===== src/rtl/serial_rx_8b.sv =====
// serial_rx_8b: receive end of the bit-banged serial port.
// Deserialises an idle-high line (1 start bit, 8 data bits LSB first,
// 1 stop bit, CLKS_PER_BIT clocks per bit) into bytes. The received byte is
// held in a one-entry buffer with a valid/ack handshake toward the host.
module serial_rx_8b #(
  parameter int unsigned CLKS_PER_BIT = 4
) (
  input  logic       clock,
  input  logic       nclear,
  input  logic       serial_in,
  input  logic       rd_ack,
  output logic [7:0] data_out,
  output logic       data_valid,
  output logic       frame_err,
  output logic       overrun,
  output logic       busy
);

  localparam int unsigned HALF = CLKS_PER_BIT / 2;
  localparam int unsigned CW   = (CLKS_PER_BIT > 2) ? $clog2(CLKS_PER_BIT) : 1;

  localparam logic [CW-1:0] HALF_LAST = CW'(HALF - 1);
  localparam logic [CW-1:0] BIT_LAST  = CW'(CLKS_PER_BIT - 1);

  // Encodings kept identical to the legacy localparam values.
  typedef enum logic [2:0] {
    IDLE      = 3'd0,
    START     = 3'd1,
    DATA      = 3'd2,
    STOP      = 3'd3,
    WAIT_IDLE = 3'd4
  } state_t;

  state_t          state;
  logic [CW-1:0]   cnt;
  logic [2:0]      bit_idx;
  logic [7:0]      shift_reg;
  logic            byte_done;
  logic            s_meta;
  logic            s_sync;
  logic            bit_sample;
  logic            stop_bad;

  assign bit_sample = (cnt == BIT_LAST);
  assign stop_bad   = (state == STOP) && bit_sample && !s_sync;
  assign busy       = (state != IDLE);

  // Two-flop synchroniser, preset to the idle level so release of reset
  // never looks like a start bit.
  always_ff @(posedge clock or negedge nclear) begin
    if (!nclear) begin
      s_meta <= 1'b1;
      s_sync <= 1'b1;
    end else begin
      s_meta <= serial_in;
      s_sync <= s_meta;
    end
  end

  // Frame FSM: start validation at mid-bit, data/stop sampling one bit apart.
  always_ff @(posedge clock or negedge nclear) begin
    if (!nclear) begin
      state     <= IDLE;
      cnt       <= '0;
      bit_idx   <= '0;
      shift_reg <= '0;
      byte_done <= 1'b0;
    end else begin
      byte_done <= 1'b0;
      case (state)
        IDLE: begin
          cnt <= '0;
          if (!s_sync) state <= START;
        end
        START: begin
          if (cnt == HALF_LAST) begin
            cnt <= '0;
            if (s_sync) begin
              state <= IDLE;
            end else begin
              state   <= DATA;
              bit_idx <= '0;
            end
          end else begin
            cnt <= cnt + CW'(1);
          end
        end
        DATA: begin
          if (bit_sample) begin
            cnt                <= '0;
            shift_reg[bit_idx] <= s_sync;
            if (bit_idx == 3'd7) state <= STOP;
            else                 bit_idx <= bit_idx + 3'd1;
          end else begin
            cnt <= cnt + CW'(1);
          end
        end
        STOP: begin
          if (bit_sample) begin
            cnt <= '0;
            if (s_sync) begin
              byte_done <= 1'b1;
              state     <= IDLE;
            end else begin
              state <= WAIT_IDLE;
            end
          end else begin
            cnt <= cnt + CW'(1);
          end
        end
        WAIT_IDLE: begin
          cnt <= '0;
          if (s_sync) state <= IDLE;
        end
        default: begin
          cnt   <= '0;
          state <= IDLE;
        end
      endcase
    end
  end

  // Host buffer: deliver completed byte one clock after the stop sample,
  // drop it (and flag overrun) if the previous byte is still unacknowledged.
  always_ff @(posedge clock or negedge nclear) begin
    if (!nclear) begin
      data_out   <= 8'h00;
      data_valid <= 1'b0;
      overrun    <= 1'b0;
    end else if (byte_done) begin
      if (!data_valid || rd_ack) begin
        data_out   <= shift_reg;
        data_valid <= 1'b1;
        if (rd_ack) overrun <= 1'b0;
      end else begin
        overrun <= 1'b1;
      end
    end else if (rd_ack) begin
      data_valid <= 1'b0;
      overrun    <= 1'b0;
    end
  end

  // Sticky framing error; a new error wins over a simultaneous acknowledge.
  always_ff @(posedge clock or negedge nclear) begin
    if (!nclear)      frame_err <= 1'b0;
    else if (stop_bad) frame_err <= 1'b1;
    else if (rd_ack)   frame_err <= 1'b0;
  end

endmodule


===== config.mk =====
export PLATFORM = ihp-sg13g2
export DESIGN_NAME = serial_rx_8b
export DESIGN_NICKNAME = d
export VERILOG_FILES = /design/src/rtl/serial_rx_8b.sv
export SDC_FILE = /design/constraint.sdc
export NUM_CORES = 1
export LEC_CHECK = 0
export BUFFER_PORTS_ARGS = -buffer_cell sg13g2_buf_1
export CAP_MARGIN = 20
export CORE_MARGIN = 22
export CORE_UTILIZATION = 61
export CTS_CLUSTER_DIAMETER = 120
export DETAILED_ROUTE_END_ITERATION = 6
export MAX_ROUTING_LAYER = Metal4
export PLACE_DENSITY = 0.86
export SETUP_SLACK_MARGIN = 0.15
export SLEW_MARGIN = 40
export SYNTH_ARGS = -nofsm -noshare
export SYNTH_HDL_FRONTEND = slang
export SYNTH_SLANG_ARGS = --single-unit

===== constraint.sdc =====
create_clock -name clock -period 2.5 [get_ports clock]
set_input_delay 0.5 -clock clock [delete_from_list [all_inputs] [get_ports clock]]
set_output_delay 0.5 -clock clock [all_outputs]
set_load 0.03 [all_outputs]

===== ihp-sg13g2_excerpts/config.mk =====
# Some lines of ihp-sg13g2/config.mk
# The design's config.mk overrides what is set with ?=.
export DONT_USE_CELLS += \
sg13g2_lgcp_1 \
sg13g2_sighold \
sg13g2_slgcp_1 \
sg13g2_dfrbp_2
export CORE_MARGIN ?= 17.5
export PLACE_DENSITY ?= 0.65
export MIN_ROUTING_LAYER    ?= Metal2
export MAX_ROUTING_LAYER    ?= Metal5

===== ihp-sg13g2_excerpts/tech.lef =====
# Some lines of ihp-sg13g2/lef/sg13g2_tech.lef
LAYER Metal1
  TYPE ROUTING ;
  DIRECTION HORIZONTAL ;
  PITCH 0.42 ;
  WIDTH 0.16 ;
END Metal1
LAYER Metal2
  TYPE ROUTING ;
  DIRECTION VERTICAL ;
  PITCH 0.48 ;
  WIDTH 0.20 ;
END Metal2
LAYER Metal3
  TYPE ROUTING ;
  DIRECTION HORIZONTAL ;
  PITCH 0.42 ;
  WIDTH 0.20 ;
END Metal3
LAYER Metal4
  TYPE ROUTING ;
  DIRECTION VERTICAL ;
  PITCH 0.48 ;
  WIDTH 0.20 ;
END Metal4
LAYER Metal5
  TYPE ROUTING ;
  DIRECTION HORIZONTAL ;
  PITCH 0.42 ;
  WIDTH 0.20 ;
END Metal5
# Some lines of ihp-sg13g2/lef/sg13g2_stdcell.lef
SITE CoreSite
  CLASS CORE ;
  SIZE 0.48 BY 3.78 ;
END CoreSite

===== ihp-sg13g2_excerpts/setRC.tcl =====
# Some lines of ihp-sg13g2/setRC.tcl
# Resistance in kohm and capacitance in pF, per um of wire. Final timing uses extracted values instead.
set_layer_rc -layer Metal2 -resistance 2.53519E-03 -capacitance 1.69121E-04
set_layer_rc -layer Metal3 -resistance 1.54329E-03 -capacitance 1.82832E-04
set_layer_rc -layer Metal4 -resistance 6.31424E-04 -capacitance 1.66454E-04
set_layer_rc -layer Metal5 -resistance 6.84051E-04 -capacitance 8.57431E-05
set_wire_rc -signal -resistance 2.07259E-03 -capacitance 1.73072E-04
set_wire_rc -clock -resistance 2.48603E-03 -capacitance 1.44812E-04

===== ihp-sg13g2_excerpts/cells.lib =====
/* Parts of the Liberty data used for synthesis and timing (excerpt, values as in the source).
   Cells: for some kinds of gate, the type with the most total area after synthesis of run 1. It
   also covers part of the worst setup path after layout of run 1. Delay tables are given for some
   arcs of that path, cut to the rows and columns near its slews and loads. The other tables are
   samples, cut to their first index points. Other cells, attributes and tables are omitted. */
/* ihp-sg13g2/lib/sg13g2_stdcell_typ_1p20V_25C.lib */
library (sg13g2_stdcell_typ_1p20V_25C) {
  delay_model : table_lookup;
  capacitive_load_unit (1,pf);
  leakage_power_unit : "1pW";
  time_unit : "1ns";
  voltage_unit : "1V";
  nom_temperature : 25;
  nom_voltage : 1.2;
  operating_conditions (sg13g2_stdcell_typ_1p20V_25C) {
    process : 1;
    temperature : 25;
    voltage : 1.2;
  }
  lu_table_template (TIMING_DELAY_7x7ds1) {
    variable_1 : input_net_transition;
    variable_2 : total_output_net_capacitance;
  }
  power_lut_template (passive_POWER_7x1ds1) {
    variable_1 : input_transition_time;
  }
  cell (sg13g2_buf_1) {
    area : 7.2576;
    pin (X) {
      direction : "output";
      function : "A";
      timing () {
        related_pin : "A";
        timing_sense : positive_unate;
        timing_type : combinational;
        cell_fall (TIMING_DELAY_7x7ds1) {
          index_1 ("0.0186, 0.0966, 0.174");
          index_2 ("0.0234, 0.039");
          values ( \
            "0.107891, 0.142774", \
            "0.142136, 0.177085", \
            "0.163464, 0.198522" \
          );
        }
      }
    }
    pin (A) {
      direction : "input";
      capacitance : 0.00226339;
      rise_capacitance : 0.00229273;
      fall_capacitance : 0.00223405;
    }
  }
  cell (sg13g2_dfrbpq_1) {
    area : 48.9888;
    cell_leakage_power : 510.516;
    pin (Q) {
      direction : "output";
      function : "IQ";
      timing () {
        related_pin : "CLK";
        timing_sense : non_unate;
        timing_type : rising_edge;
        cell_fall (TIMING_DELAY_7x7ds1) {
          index_1 ("0.0186, 0.0966, 0.174");
          index_2 ("0.001, 0.0234");
          values ( \
            "0.154285, 0.209118", \
            "0.191894, 0.246853", \
            "0.217177, 0.272107" \
          );
        }
      }
    }
    pin (CLK) {
      direction : "input";
      capacitance : 0.00276968;
      rise_capacitance : 0.00296935;
      fall_capacitance : 0.00253673;
      internal_power () {
        rise_power (passive_POWER_7x1ds1) {
          index_1 ("0.0186, 0.0966, 0.174");
          values ( \
            "0.0110468, 0.0106605, 0.0106869" \
          );
        }
      }
    }
    pin (D) {
      direction : "input";
      capacitance : 0.00141962;
      rise_capacitance : 0.00140953;
      fall_capacitance : 0.00142972;
    }
    pin (RESET_B) {
      direction : "input";
      capacitance : 0.00508666;
      rise_capacitance : 0.00509659;
      fall_capacitance : 0.00507838;
    }
    ff (IQ,IQN) {
      clear : "RESET_B'";
      clocked_on : "CLK";
      next_state : "D";
    }
  }
  cell (sg13g2_mux2_1) {
    area : 18.144;
    cell_leakage_power : 246.339;
    pin (X) {
      direction : "output";
      function : "(!S*A0)+(S*A1)";
    }
    pin (A0) {
      direction : "input";
      capacitance : 0.00278055;
      rise_capacitance : 0.00282301;
      fall_capacitance : 0.00273808;
    }
    pin (A1) {
      direction : "input";
      capacitance : 0.00288461;
      rise_capacitance : 0.0029269;
      fall_capacitance : 0.00284232;
    }
    pin (S) {
      direction : "input";
      capacitance : 0.00505031;
      rise_capacitance : 0.00509659;
      fall_capacitance : 0.00500403;
    }
  }
  cell (sg13g2_nand2b_1) {
    area : 9.072;
    pin (Y) {
      direction : "output";
      function : "!(!A_N*B)";
      timing () {
        related_pin : "B";
        timing_sense : negative_unate;
        timing_type : combinational;
        cell_fall (TIMING_DELAY_7x7ds1) {
          index_1 ("0.0966, 0.174");
          index_2 ("0.001, 0.0234");
          values ( \
            "0.0611691, 0.167966", \
            "0.0754259, 0.198831" \
          );
        }
      }
    }
    pin (A_N) {
      direction : "input";
      capacitance : 0.00224218;
      rise_capacitance : 0.0022721;
      fall_capacitance : 0.00221226;
    }
    pin (B) {
      direction : "input";
      capacitance : 0.00302537;
      rise_capacitance : 0.00314371;
      fall_capacitance : 0.00290704;
    }
  }
  cell (sg13g2_nor2_1) {
    area : 7.2576;
    cell_leakage_power : 82.9235;
    pin (Y) {
      direction : "output";
      function : "!(A+B)";
      timing () {
        related_pin : "B";
        timing_sense : negative_unate;
        timing_type : combinational;
        cell_rise (TIMING_DELAY_7x7ds1) {
          index_1 ("0.0186, 0.0966, 0.174");
          index_2 ("0.001, 0.0234, 0.039");
          values ( \
            "0.0354437, 0.167884, 0.257977", \
            "0.0583183, 0.203188, 0.293381", \
            "0.0706742, 0.236449, 0.327929" \
          );
        }
      }
    }
    pin (A) {
      direction : "input";
      capacitance : 0.00304068;
      rise_capacitance : 0.00301218;
      fall_capacitance : 0.00306918;
    }
    pin (B) {
      direction : "input";
      capacitance : 0.00291906;
      rise_capacitance : 0.00299277;
      fall_capacitance : 0.00284534;
    }
  }
}

# Word-level counts from Yosys, hierarchy flattened
# Cells that the tools add are included.
dict set report totals {
  register_bits 30
  input_bits 4
  word_cells 78
}
dict set report classes {
  add_sub_neg 2
  magnitude_cmp 2
  n_eq_ne 16
  muxes 30
  n_reduce_logical 17
}
# operator n
set ops {}
lappend ops {{$mux 3} 11}
lappend ops {{$ne 2x2->1 const B} 8}
lappend ops {{$pmux 3 s5} 1}
lappend ops {{$mux 1} 11}
lappend ops {{$bwmux 8} 1}
lappend ops {{$eq 3x2->1 const B} 2}
lappend ops {{$eq 3x3->1 const B} 2}
lappend ops {{$mux 2} 3}
lappend ops {{$pmux 3 s2} 1}
lappend ops {{$reduce_and 2->1} 3}
lappend ops {{$reduce_and 6->1} 1}
lappend ops {{$reduce_bool 2->1} 3}
lappend ops {{$reduce_and 5->1} 1}
lappend ops {{$lt 3x4->1 const B} 1}
lappend ops {{$pmux 2 s2} 1}
lappend ops {{$add 3x1->3 const B} 1}
lappend ops {{$demux 1 s3} 1}
lappend ops {{$eq 3x1->1 const B} 1}
lappend ops {{$ge 3x1->1 const B} 1}
lappend ops {{$logic_and 1x1->1} 3}
lappend ops {{$logic_not 3->1} 1}
lappend ops {{$reduce_bool 3->1} 1}
lappend ops {{$add 2x1->2 const B} 1}
lappend ops {{$eq 2x1->1 const B} 1}
lappend ops {{other kinds (5)} 6}

# Logic depth before layout (Yosys ltp)
# Gate-level depths: netlist of run 1.
dict set report logic_depth {
  word_depth 5
  mapped_depth 5
  depth_no_buf 4
}

# Least setup slack after synthesis of run 1
# No wires, ideal clock.
dict set report synth_timing {
  path_kind {flip-flop to output port}
  from {register state[0]}
  to {output port busy}
  arrival_ps 602
  path_slack_ps 1398
  path_stages_with_launch 4
  cell_sequence {dfrbpq_1 buf_2 nor2_1 nand2b_1}
}
dict set report synth_between {
  elab_chain_len 1
}
# element line
set synth_lines {}
lappend synth_lines {{start, declared} 34} ;# state_t state;
lappend synth_lines {{start signal, assigned} 63} ;# state <= IDLE;
lappend synth_lines {{start signal, assigned} 73} ;# if (!s_sync) state <= START;
lappend synth_lines {{start signal, assigned} 79} ;# state <= IDLE;
lappend synth_lines {{$reduce_bool 3->1} 46} ;# assign busy = (state != IDLE);
lappend synth_lines {{end, declared} 16} ;# output logic busy
# No other way between the ends.

# Final worst setup path of run 1
dict set report layout_timing {
  from {register state[1]}
  to {output port busy}
}
# Same word-level chain as after synthesis.

# Use of the excerpt's cells after synthesis of run 1
# cell n total_area_um2
set synth_cells_by_type {}
lappend synth_cells_by_type {dfrbpq_1 30 1469.7}
lappend synth_cells_by_type {mux2_1 16 290.3}
lappend synth_cells_by_type {nor2_1 14 101.6}
lappend synth_cells_by_type {nand2b_1 9 81.6}
lappend synth_cells_by_type {{types not in the excerpt (20)} 55 562.4}
lappend synth_cells_by_type {{all cells} 124 2505.6}

# Worst setup path after layout of run 1, arc by arc
# Extracted parasitics: loads include the wires, and delays are computed at the effective capacitance, not at the whole load.
dict set report layout_path_start {
  path_kind {flip-flop to output port}
  launch_clk_at_ns 0.2145
}
# cell pins edges input_wire_delay_ns input_transition_ns fanout output_load_pF cell_delay_ns
set layout_arcs {}
lappend layout_arcs {dfrbpq_1 {CLK -> Q} {rise -> fall} 0.0000 0.0458 4 0.0168 0.2060}
lappend layout_arcs {buf_1 {A -> X} {fall -> fall} 0.0002 0.0595 7 0.0287 0.1376}
lappend layout_arcs {nor2_1 {B -> Y} {fall -> rise} 0.0002 0.0948 4 0.0166 0.1585}
lappend layout_arcs {nand2b_1 {B -> Y} {rise -> fall} 0.0001 0.1576 1 0.0032 0.0843}
lappend layout_arcs {buf_1 {A -> X} {fall -> fall} 0.0000 0.0480 1 0.0330 0.1418}
dict set report layout_capture {
  arrival_ns 0.9438
  required_time_ns 2.0000
  path_slack_ns 1.0562
}

==> results.md, run 1 <==
Yosys:
- The total nets after synthesis is 128.
- Synthesis produced 124 cells.
- The proportion of synthesized chip area in sequential cells is 0.587.
- After synthesis, the mean cell area works out to 20.2 um2.
- For this run, the number of Yosys warnings is 1.
- The area of the mapped netlist is 0.00251 mm2.
- Synthesis inferred 30 register bits.
- The number of library cell types mapped by synthesis is 24.

Drt:
- For this run, the detailed router's first-pass iteration total came to 4.
- The via count of the routed design is 922.
- After detailed routing, the total wire length is 3420 um.
- The number of DRC violations after detailed-routing iteration 0 is 79.
- The remaining routing DRC violations is 0.
- Using the TritonRoute via totals, the vias-per-cell ratio works out to 5.95.
- The per-cell routed wire length is 22.1 um.
- The remaining antenna violation count is 0.

Die:
- For this floorplan the total number of well-tap instances is 0.
- During I/O placement, the number of pins put on the boundary was 16.
- The area of the core region is 0.00386 mm2.
- The die is 108 um wide.
- The number of rows created at floorplan is 16.
- The die is 108 um tall.
- The die outline area is 0.0117 mm2.
- For this configuration, the core starts out at a cell density of 0.649.

Cells and area:
- After routing the design area is 0.00267 mm2.
- 0 antenna diodes ended up in the layout.
- The fraction of layout cells with a size suffix above 1 is 0.0710.
- Leaving out fill and tap cells, the most frequent cells in the layout are sg13g2_dfrbpq_1 (30), sg13g2_buf_1 (24), sg13g2_mux2_1 (16), sg13g2_nor2_1 (14).
- In the final design database the tool counted 159 nets.
- The most frequent standard cell in the layout excluding fill and tap cells is sg13g2_dfrbpq_1.
- The count of cells in the finished layout, fillers not included, comes to 155.
- The number of filler instances in the final layout is 169.
- The area growth from synthesis to layout is 6.59%.

Global routing:
- The initial antenna violation count is 0.
- The total global routing track utilization is 0.0631.
- The final global-route overflow total is 0.
- The number of global-route vias before repair is 935.
- The first global-routing pass estimated 5750 um of wire.
- The pin count of the biggest net entering global routing is 9.

Setup path:
- The worst setup path is captured at an output port.
- The class of the most critical setup path is reg -> out.
- The kind of start point of the critical path is a flop.
- Tracing the worst setup path back leads to its startpoint at state[1]$_DFFE_PN0P_.
- At the worst endpoint, the required time is 2.00 ns.
- The critical path data arrival time is 0.94 ns.
- In this run the worst path has a maximum fanout of 7.
- The startpoint of the lowest-slack register-to-register path is state[0]$_DFFE_PN0P_.

Power and ir drop:
- The share of total power in the clock network is 0.128.
- Of the total power, the share spent switching nets is 0.250.
- The power density over cell area is 504 mW/mm2.
- Summed over all cells, the static leakage comes to 90.4 nW.
- The internal portion of total power is 0.00101 W.
- The maximum ir drop on the vdd rail is 2.60 mV.
- Of the total power, combinational logic draws 0.230.
- The share of total power dissipated in sequential elements is 0.642.
- The switching power is 0.000337 W.

Clocking:
- Clock-pin slew was measured on the worst setup and hold paths at 0.05 ns.
- The total CTS buffers is 9.
- The clock latency at the later pin of the worst-skew pair is 0.22 ns.
- The number of hold buffers added after cts is 0.
- Clock tree synthesis found a total of 30 sinks.
- The longest clock path from root to sink contains 2 buffers.
- The clock tree synthesis step divided the H-tree into 3 levels.
- The tree is rooted in a sg13g2_buf_2.
- The number of post-CTS setup repair buffers is 0.
- TritonCTS built the clock tree.
- The post-cts sizing count is 0.

Hold path:
- The worst hold path begins at s_meta$_DFF_PN1_.
- The worst min-delay path class is reg -> reg.

STA:
- Setup violations remaining at the end of the flow were counted as 0.
- The setup TNS is 0 ns.
- The actual transition at the worst max-transition pin is 0.295 ns.
- The max-fanout violation count came to 0.
- Headroom to the max-slew limit came out at 0.882.
- The number of hold-slack violations in the final timing report is 0.
- The achievable clock frequency is 693 MHz.
- The shortest clock period the worst path allows after layout is 1.44 ns.
- The total count of max-transition violations in the final report is 0.
- The final critical-path share of the clock period is 0.578.
- The worst clock skew is 0.00937 ns.
- The final hold slack is 0.202 ns.
- Setup repair after global routing left no endpoint under its margin.

Placement:
- The HPWL after detailed placement is 2650 um.
- Counting tap cells, the placed design contains a total of 144 instances.
- The number of input and output port buffers inserted is 15.
- After detailed placement, the total cell area comes to 0.00258 mm2.
- The routability congestion estimate is 0.621.

Run:
- Across the run, the number of max-cap violations was 0.

Status:
- The run finished with clean final reports.
==> Yosys cell counts <==
library cell / number / area [um2]
sg13g2_a21o_1: 2 / 25.4
sg13g2_a21oi_1: 7 / 63.5
sg13g2_a221oi_1: 1 / 14.5
sg13g2_a22oi_1: 2 / 21.7
sg13g2_and2_1: 1 / 9.07
sg13g2_buf_16: 1 / 45.4
sg13g2_buf_2: 1 / 9.07
sg13g2_buf_8: 2 / 47.2
sg13g2_dfrbpq_1: 30 / 1470
sg13g2_inv_1: 6 / 32.7
sg13g2_mux2_1: 16 / 290
sg13g2_nand2_1: 9 / 65.3
sg13g2_nand2b_1: 9 / 81.6
sg13g2_nand3_1: 5 / 45.4
sg13g2_nand3b_1: 1 / 12.7
sg13g2_nand4_1: 2 / 21.8
sg13g2_nor2_1: 14 / 102
sg13g2_nor2b_1: 2 / 18.1
sg13g2_nor2b_2: 2 / 25.4
sg13g2_nor3_1: 5 / 45.4
sg13g2_nor4_1: 1 / 10.9
sg13g2_o21ai_1: 3 / 27.2
sg13g2_or2_1: 1 / 9.07
sg13g2_or3_1: 1 / 12.7
==> final cells by class <==
cell class,instances,area [um2],share of cell area
Clock inverter,2,10.9,0.00408
Clock buffer,9,81.6,0.0306
Sequential cell,30,1470,0.550
Inverter,6,32.7,0.0122
Timing Repair Buffer,24,174,0.0652
Multi-Input combinational cell,84,902,0.338
==> path summary, 6_finish.rpt <==
path / endpoint / slack [ns] / cells past startpoint
setup / recovery: busy / 1.06 / 4
hold / removal: s_sync$_DFF_PN1_ / 0.20 / 0
setup reg to reg: shift_reg[0]$_DFFE_PN0P_ / 1.31 / 5
hold reg to reg: s_sync$_DFF_PN1_ / 0.20 / 0
max in group asynchronous: data_out[3]$_DFFE_PN0P_ / 1.51 / 3
min in group asynchronous: state[0]$_DFFE_PN0P_ / 0.54 / 1
==> stage by stage <==
step / total power [W] / worst slack, ns / utilization
after floorplan: 0.00115 / 1.40 / -
after global placement: 0.00116 / 1.29 / 0.668
after detailed placement: 0.00118 / 1.27 / 0.668
after CTS: 0.00135 / 1.05 / 0.692
after global routing: 0.00142 / 0.897 / 0.692
final: 0.00135 / 1.06 / 0.692
==> critical path, stage by stage, from the launching register on <==
cell	delay, ns
sg13g2_dfrbpq_1	0.21
sg13g2_buf_1	0.14
sg13g2_nor2_1	0.16
sg13g2_nand2b_1	0.08
sg13g2_buf_1	0.14
==> power by group through the flow <==
stage	Clock [W]	Combinational, W	Sequential, W
4_1_cts	0.000179	0.000310	0.000865
3_5_place_dp	0	0.000308	0.000875
3_3_place_gp	0	0.000295	0.000870
6_report	0.000172	0.000310	0.000864
5_1_grt	0.000203	0.000345	0.000874
2_1_floorplan	0	0.000274	0.000875
==> per-layer routing <==
| metal | global-route usage | wire (um) |
|---|---|---|
| Metal2 | 0.120 | 1820 |
| Metal3 | 0.0677 | 1530 |
| Metal4 | 0 | 79 |
| Metal5 | - | 0 |
==> cells by family after synthesis <==
logic type,after synthesis,synth area share
DFF,30,0.587
and+or+nand+nor,53,0.183
muxes,16,0.116
buffers and inverters,10,0.0536
AOI/OAI and AO/OA,15,0.0608
(Power assumes the default switching activity.)
==> run 2: changes to the inputs <==
--- a/config.mk
+++ b/config.mk
@@ -8,11 +8,11 @@
 export BUFFER_PORTS_ARGS = -buffer_cell sg13g2_buf_1
 export CAP_MARGIN = 20
 export CORE_MARGIN = 22
-export CORE_UTILIZATION = 61
+export CORE_UTILIZATION = 51
 export CTS_CLUSTER_DIAMETER = 120
 export DETAILED_ROUTE_END_ITERATION = 6
 export MAX_ROUTING_LAYER = Metal4
-export PLACE_DENSITY = 0.86
+export PLACE_DENSITY = 0.76
 export SETUP_SLACK_MARGIN = 0.15
 export SLEW_MARGIN = 40
 export SYNTH_ARGS = -nofsm -noshare
==> constraint.sdc (replaced) <==
create_clock -name clock -period 1.2 [get_ports clock]
set_input_delay 0.24 -clock clock [delete_from_list [all_inputs] [get_ports clock]]
set_output_delay 0.24 -clock clock [all_outputs]
set_load 0.03 [all_outputs]
==> run 2 against run 1 <==
Via count grew 12%. Critical endpoint is now shift_reg[4]$_DFFE_PN0P_. Clock skew down 0.0047 ns. Sequential power up 110%.
==> results.md, run 2 (synthesis gave the netlist of run 1 again) <==
Drt:
- The Metal4 layer wire length in the routed design was 243 um (was 79 um).
- The routed via count divided by cell count is 6.33 (was 5.95).
- The per-cell routed wire length was 23.2 um (was 22.1 um).
- The remaining routing DRC violations is 0 (unchanged).
- The overall routed net length is 3780 um (was 3420 um).
- The remaining antenna violation count came to 0 (unchanged).
- The number of search-and-repair iterations in the first detailed-routing pass is 4 (unchanged).
- The number of DRC violations after detailed-routing iteration 0 is 81 (was 79).
- The routed length on Metal3 is 1690 um (was 1530 um).
- The Metal2 wire length is 1840 um (was 1820 um).
- The via count of the routed design is 1031 (was 922).

Power and ir drop:
- The share of total power in the clock network is 0.166 (was 0.128).
- The maximum ir drop on the vdd rail was 7.35 mV (was 2.60 mV).
- The power density over cell area is 1090 mW/mm2 (was 504 mW/mm2).
- The fraction of power consumed by combinational cells was 0.251 (was 0.230).
- The internal portion of total power is 0.00231 W (was 0.00101 W).
- The sequential fraction of design power is 0.583 (was 0.642).
- The leakage power of the design is 133 nW (was 90.4 nW).
- The switching power is 0.000769 W (was 0.000337 W).
- The switching share of power is 0.250 (about the same).

STA:
- The tightest slew margin relative to the limit is 0.886 (was 0.882).
- Dividing the final minimum period by the clock period gives 0.871.
- The final count of negative-setup-slack endpoints is 0 (unchanged).
- Setup repair after global routing missed its margin: yes (was no).
- The total count of max-transition violations in the final report is 0 (unchanged).
- The max-fanout violation count is 0 (unchanged).
- Subtracting the final worst setup slack from the clock period gives 1.05 ns.
- The actual transition at the worst max-transition pin is 0.286 ns (was 0.295 ns).
- The number of hold-slack violations in the final timing report is 0 (unchanged).
- The achievable clock frequency is 957 MHz.
- The setup TNS is 0 ns (unchanged).
- The worst clock skew is 0.00463 ns (was 0.00937 ns).

Cells and area:
- Most frequent cells in the layout: sg13g2_dfrbpq_1 (29), sg13g2_buf_1 (26), sg13g2_mux2_1 (16), sg13g2_nor2_1 (13), sg13g2_buf_4 (13) (was sg13g2_dfrbpq_1 (30), sg13g2_buf_1 (24), sg13g2_mux2_1 (16), sg13g2_nor2_1 (14)).
- The fraction of layout cells with a size suffix above 1 was 0.123 (was 0.0710).
- The net count of the finished layout is 167 (was 159).
- The utilization after layout came to 0.597 (was 0.692).
- The most frequent standard cell in the layout excluding fill and tap cells is sg13g2_dfrbpq_1 (unchanged).
- The number of diodes added for antenna fixing is 0 (unchanged).
- The final non-filler cell area is 0.00283 mm2 (was 0.00267 mm2).
- The number of filler instances in the final layout was 244 (was 169).
- The layout overhead on the synthesized area is 12.8% (was 6.59%).

Setup path:
- The peak fanout along the critical path is 4 (was 7).
- The critical path data arrival time is 1.14 ns (was 0.94 ns).
- The class of the most critical setup path is reg -> reg (was reg -> out).
- The nature of the critical path endpoint is a flop (was output port).
- The slowest cell on the critical path was sg13g2_dfrbpq_1 (unchanged).
- List of cells traversed by the critical path: nor2b_2 -> nand4_1 -> buf_4 -> nor3_1 -> mux2_1 (was buf_1 -> nor2_1 -> nand2b_1 -> buf_1).
- The required time at the endpoint of the critical path was 1.29 ns (was 2.00 ns).
- The kind of start point of the critical path is a flop (unchanged).
- The stage delay of the slowest cell on the critical path came to 0.20 ns (was 0.21 ns).

Die:
- The die span in x came to 114 um (was 108 um).
- The die outline area was 0.0130 mm2 (was 0.0117 mm2).
- The tap cell instance count is 0 (unchanged).
- The number of rows created at floorplan was 18 (was 16).
- The area of the core region is 0.00474 mm2 (was 0.00386 mm2).
- The height of the die is 114 um (was 108 um).
- The number of placed I/O pins is 16 (unchanged).
- The starting utilization of the core area is 0.529 (was 0.649).

Clocking:
- The clock tree buffer depth is 2 (unchanged).
- The number of sinks driven by the clock tree is 30 (unchanged).
- The TritonCTS clock tree is done (unchanged).
- The clock latency at the later pin of the worst-skew pair is 0.21 ns (was 0.22 ns).
- The number of H-tree levels came to 3 (unchanged).
- The clock-pin slew of the registers on the worst-case setup and hold paths is 0.04 ns (was 0.05 ns).
- The total CTS buffers is 9 (unchanged).
- The library cell used as clock root buffer is sg13g2_buf_4 (was sg13g2_buf_2).

Global routing:
- The initial antenna violation count is 0 (unchanged).
- The Metal2 global-route usage came to 0.107 (was 0.120).
- The most congested layer reported by global routing is Metal2 (unchanged).
- The pin count of the biggest net entering global routing is 9 (unchanged).
- The final global-route overflow total is 0 (unchanged).
- The Metal3 track demand over resource is 0.0718 (was 0.0677).
- The total global routing track utilization is 0.0610 (was 0.0631).
- The number of global-route vias before repair was 1026 (was 935).
- The wire length of the first global-routing pass was 5990 um (was 5750 um).
- The Metal4 track utilization from global routing is 0 (unchanged).

Hold path:
- The worst min-delay path class is in -> reg (was reg -> reg).

Status:
- Run status: finished clean (unchanged).

Placement:
- The total placed instance area is 0.00259 mm2 (was 0.00258 mm2).
- The routability congestion estimate is 0.586 (was 0.621).
- The HPWL after detailed placement is 2670 um (was 2650 um).
- The number of input and output port buffers inserted is 15 (unchanged).

Run:
- The count of maximum capacitance violations was 0 (unchanged).
-- run 2: changes by cell type in the layout (fill, tap and decap cells not counted) --
cell,change
sg13g2_dfrbpq_2,+1
sg13g2_dfrbpq_1,-1
sg13g2_nor4_1,-1
sg13g2_nor2_2,+1
sg13g2_buf_1,+2
sg13g2_buf_2,-7
sg13g2_nor2_1,-1
sg13g2_nor4_2,+1
sg13g2_buf_4,+13
-- run 2: worst paths after layout --
check	start	to	slack (ns)	depth (start not counted)
max in group asynchronous	nclear	state[2]$_DFFE_PN0P_	0.59	2
worst max-delay path	state[1]$_DFFE_PN0P_	shift_reg[4]$_DFFE_PN0P_	0.15	5
worst min-delay path	serial_in	s_meta$_DFF_PN1_	0.14	2
worst min register to register	s_meta$_DFF_PN1_	s_sync$_DFF_PN1_	0.19	0
worst max register to register	state[1]$_DFFE_PN0P_	shift_reg[4]$_DFFE_PN0P_	0.15	5
min in group asynchronous	nclear	bit_idx[2]$_DFFE_PN0P_	0.31	1
-- run 2: metrics by stage --
stage	instances	worst slack [ns]	power, W	hold slack [ns]
2_1_floorplan	124	0.175	0.00239	0.184
3_3_place_gp	146	0.178	0.00244	0.186
3_5_place_dp	146	0.155	0.00248	0.184
4_1_cts	158	0.155	0.00302	0.127
5_1_grt	163	0.0488	0.00323	0.122
6_report	163	0.155	0.00308	0.137
-- run 2: power by group through the flow --
stage | clock network [W] | registers, W | logic, W
2_1_floorplan | 0 | 0.00182 | 0.000571
3_3_place_gp | 0 | 0.00180 | 0.000642
3_5_place_dp | 0 | 0.00181 | 0.000671
4_1_cts | 0.000533 | 0.00179 | 0.000692
5_1_grt | 0.000568 | 0.00181 | 0.000844
6_report | 0.000513 | 0.00180 | 0.000772
-- run 2: routing by layer --
layer,share of wire,vias to the layer above
Metal5,0,-
Metal2,0.49,463
Metal1,-,528
Metal4,0.064,0
Metal3,0.45,40
-- run 2: what timing repair did --
item / in CTS / in global routing
setup endpoints to repair: 1 / 8
setup buffers: 1 / 5
hold buffers: 0 / 0
pin swaps: 1 / 3
resized for setup: 5 / 4
-- run 2: cell type report --
type / instances / area, um2 / area share
inverter: 6 / 32.7 / 0.0116
sequential: 30 / 1470 / 0.521
timing repair buffer: 32 / 265 / 0.0937
multi-input combinational: 84 / 916 / 0.324
clock buffer: 9 / 131 / 0.0462
clock inverter: 2 / 10.9 / 0.00385
-- run 2: worst max-delay path, delay by kind of cell, from the launching register on --
kind	cells	cell delay [ns]
mux	1	0.18
simple gates	3	0.40
buf+inv	1	0.13
flops	1	0.20
==> run 3: changes to the inputs <==
--- a/config.mk
+++ b/config.mk
@@ -8,11 +8,11 @@
 export BUFFER_PORTS_ARGS = -buffer_cell sg13g2_buf_1
 export CAP_MARGIN = 20
 export CORE_MARGIN = 22
-export CORE_UTILIZATION = 51
+export CORE_UTILIZATION = 50
 export CTS_CLUSTER_DIAMETER = 120
 export DETAILED_ROUTE_END_ITERATION = 6
 export MAX_ROUTING_LAYER = Metal4
-export PLACE_DENSITY = 0.76
+export PLACE_DENSITY = 0.75
 export SETUP_SLACK_MARGIN = 0.15
 export SLEW_MARGIN = 40
 export SYNTH_ARGS = -nofsm -noshare
==> run 3 against run 2 <==
First-iteration DRC count is 43% higher. Design area is 0.32% higher. Non-clock buffer count is 1 higher. Critical path type unchanged. Largest cell class unchanged. Highest routed layer unchanged.
==> results.md, run 3 (synthesis gave the netlist of run 1 again) <==
STA:
- The final critical-path share of the clock period was 0.847 (was 0.871).
- The achievable clock frequency came to 984 MHz (was 957 MHz).
- The shortest clock period the worst path allows after layout was 1.02 ns (was 1.05 ns).
- The setup TNS is 0 ns (unchanged).
- The max-fanout violation count is 0 (unchanged).
- The final hold slack came to 0.132 ns (was 0.137 ns).
- The actual transition at the worst max-transition pin is 0.235 ns (was 0.286 ns).
- The tightest slew margin relative to the limit is 0.906 (was 0.886).
- The worst clock skew came to 0.00633 ns (was 0.00463 ns).
- The total count of max-transition violations in the final report is 0 (unchanged).
- The final count of negative-setup-slack endpoints came to 0 (unchanged).
- The number of hold-slack violations in the final timing report is 0 (unchanged).
- Setup repair after global routing missed its margin: yes (unchanged).
- The minimum setup slack in the final design is 0.184 ns (was 0.155 ns).

Power and ir drop:
- The maximum ir drop on the vdd rail was 6.59 mV (was 7.35 mV).
- The power density over cell area came to 1080 mW/mm2 (was 1090 mW/mm2).
- The post-layout total power came to 0.00306 W (was 0.00308 W).
- The leakage power of the design is 139 nW (was 133 nW).

Clocking:
- The clock-pin slew of the registers on the worst-case setup and hold paths is 0.04 ns (about the same).
- The clock tree buffer depth was 2 (unchanged).
- The number of hold buffers added after cts came to 0 (unchanged).
- The clock latency at the later pin of the worst-skew pair is 0.21 ns (about the same).
- The number of H-tree levels came to 3 (unchanged).
- The total CTS buffers is 9 (unchanged).
- The library cell used as clock root buffer was sg13g2_buf_4 (unchanged).
- The TritonCTS clock tree was done (unchanged).
- The number of sinks driven by the clock tree is 30 (unchanged).

Global routing:
- The final global-route overflow total is 0 (unchanged).
- The pin count of the biggest net entering global routing is 9 (unchanged).
- The initial antenna violation count is 0 (unchanged).
- The total global routing track utilization is 0.0579 (was 0.0610).
- The number of global-route vias before repair was 980 (was 1026).
- The wire length of the first global-routing pass is 5750 um (was 5990 um).

Placement:
- The HPWL after detailed placement is 2620 um (was 2670 um).
- The number of input and output port buffers inserted was 15 (unchanged).
- The total placed instance area is 0.00260 mm2 (was 0.00259 mm2).
- The routability congestion estimate is 0.581 (was 0.586).
- The pre-CTS setup slack was 0.0633 ns (was 0.155 ns).

Cells and area:
- The layout overhead on the synthesized area came to 13.2% (was 12.8%).
- The fraction of layout cells with a size suffix above 1 came to 0.146 (was 0.123).
- The number of filler instances in the final layout was 244 (unchanged).
- The number of diodes added for antenna fixing was 0 (unchanged).
- The net count of the finished layout came to 168 (was 167).
- The final non-filler cell area is 0.00284 mm2 (was 0.00283 mm2).
- Most frequent cells in the layout: sg13g2_dfrbpq_1 (26), sg13g2_buf_1 (26), sg13g2_mux2_1 (16), sg13g2_nor2_1 (13), sg13g2_buf_4 (12) (was sg13g2_dfrbpq_1 (29), sg13g2_buf_1 (26), sg13g2_mux2_1 (16), sg13g2_nor2_1 (13), sg13g2_buf_4 (13)).

Die:
- The tap cell instance count was 0 (unchanged).
- The starting utilization of the core area is 0.522 (was 0.529).
- The number of rows created at floorplan is 18 (unchanged).
- The die span in x is 115 um (was 114 um).
- The height of the die was 115 um (was 114 um).
- The die outline area is 0.0132 mm2 (was 0.0130 mm2).
- The area of the core region came to 0.00480 mm2 (was 0.00474 mm2).
- The number of placed I/O pins is 16 (unchanged).

Drt:
- The overall routed net length is 3610 um (was 3780 um).
- The routed via count divided by cell count was 6.02 (was 6.33).
- The remaining antenna violation count is 0 (unchanged).
- The number of DRC violations after detailed-routing iteration 0 is 116 (was 81).
- The uppermost layer routed is Metal4 (unchanged).
- The Metal4 layer wire length in the routed design is 99 um (was 243 um).
- The Metal2 wire length was 2010 um (was 1840 um).
- The number of search-and-repair iterations in the first detailed-routing pass is 5 (was 4).
- The per-cell routed wire length is 22.0 um (was 23.2 um).
- The remaining routing DRC violations was 0 (unchanged).
- The via count of the routed design was 987 (was 1031).
- The routed length on Metal3 was 1500 um (was 1690 um).

Setup path:
- The stage delay of the slowest cell on the critical path is 0.20 ns (about the same).
- List of cells traversed by the critical path: buf_1 -> nor2b_2 -> nand4_1 -> buf_4 -> nor3_1 -> mux2_1 (was nor2b_2 -> nand4_1 -> buf_4 -> nor3_1 -> mux2_1).
- The kind of start point of the critical path is a flop (unchanged).
- The critical path data arrival time came to 1.11 ns (was 1.14 ns).
- The count of cells along the worst register-to-register path is 6 (was 5).
- The peak fanout along the critical path is 5 (was 4).
- The nature of the critical path endpoint is a flop (unchanged).
- The slowest cell on the critical path is sg13g2_dfrbpq_2 (was sg13g2_dfrbpq_1).
- The class of the most critical setup path is reg -> reg (unchanged).
- The required time at the endpoint of the critical path was 1.30 ns (was 1.29 ns).

Run:
- The count of maximum capacitance violations is 0 (unchanged).

Hold path:
- The worst min-delay path class is in -> reg (unchanged).
- The hold path depth is 2 (unchanged).

Status:
- Run status: finished clean (unchanged).
run 3: repair_timing:
action / in CTS / in global routing
setup buffers: 1 / 5
pin swaps: 1 / 3
endpoints found under the setup margin: 5 / 10
cloned: 0 / 0
resized for setup: 3 / 9
run 3: layer usage:
layer   vias to the layer above  GRT usage
Metal1                      526          -
Metal2                      435      0.111
Metal3                       26     0.0611
Metal4                        0          0
Metal5                        -          -
run 3: area by class of cell:
cell class                 instances  area [um2]  share of cell area
sequential                        30        1480               0.521
inverter                           6        32.7              0.0115
clock inverter                     2        10.9             0.00384
multi-input combinational         84         916               0.323
clock buffer                       9         131              0.0461
timing repair buffer              33         269              0.0947
run 3: worst max-delay path: cells and delay by family, from the launching register on:
family	cells	cell delay [ns]
AND/OR/NAND/NOR	3	0.31
multiplexers	1	0.18
flip-flops	1	0.20
buffers and inverters	2	0.21
run 3: worst paths after layout:
kind / start / endpoint / slack (ns)
max: state[0]$_DFFE_PN0P_ / shift_reg[4]$_DFFE_PN0P_ / 0.18
min: serial_in / s_meta$_DFF_PN1_ / 0.13
max reg2reg: state[0]$_DFFE_PN0P_ / shift_reg[4]$_DFFE_PN0P_ / 0.18
min reg2reg: s_meta$_DFF_PN1_ / s_sync$_DFF_PN1_ / 0.19
max in group asynchronous: nclear / shift_reg[1]$_DFFE_PN0P_ / 0.59
min in group asynchronous: nclear / cnt[0]$_DFF_PN0_ / 0.28
run 3: report_power, final:
part	internal (W)	switching, W
clock	0.000278	0.000225
sequential	0.00168	0.000128
combinational	0.000344	0.000398
run 3: stage by stage:
step	std cells	util
6_report	164	0.591
5_1_grt	164	0.591
4_1_cts	159	0.576
3_5_place_dp	147	0.542
3_3_place_gp	147	0.542
2_1_floorplan	124	-
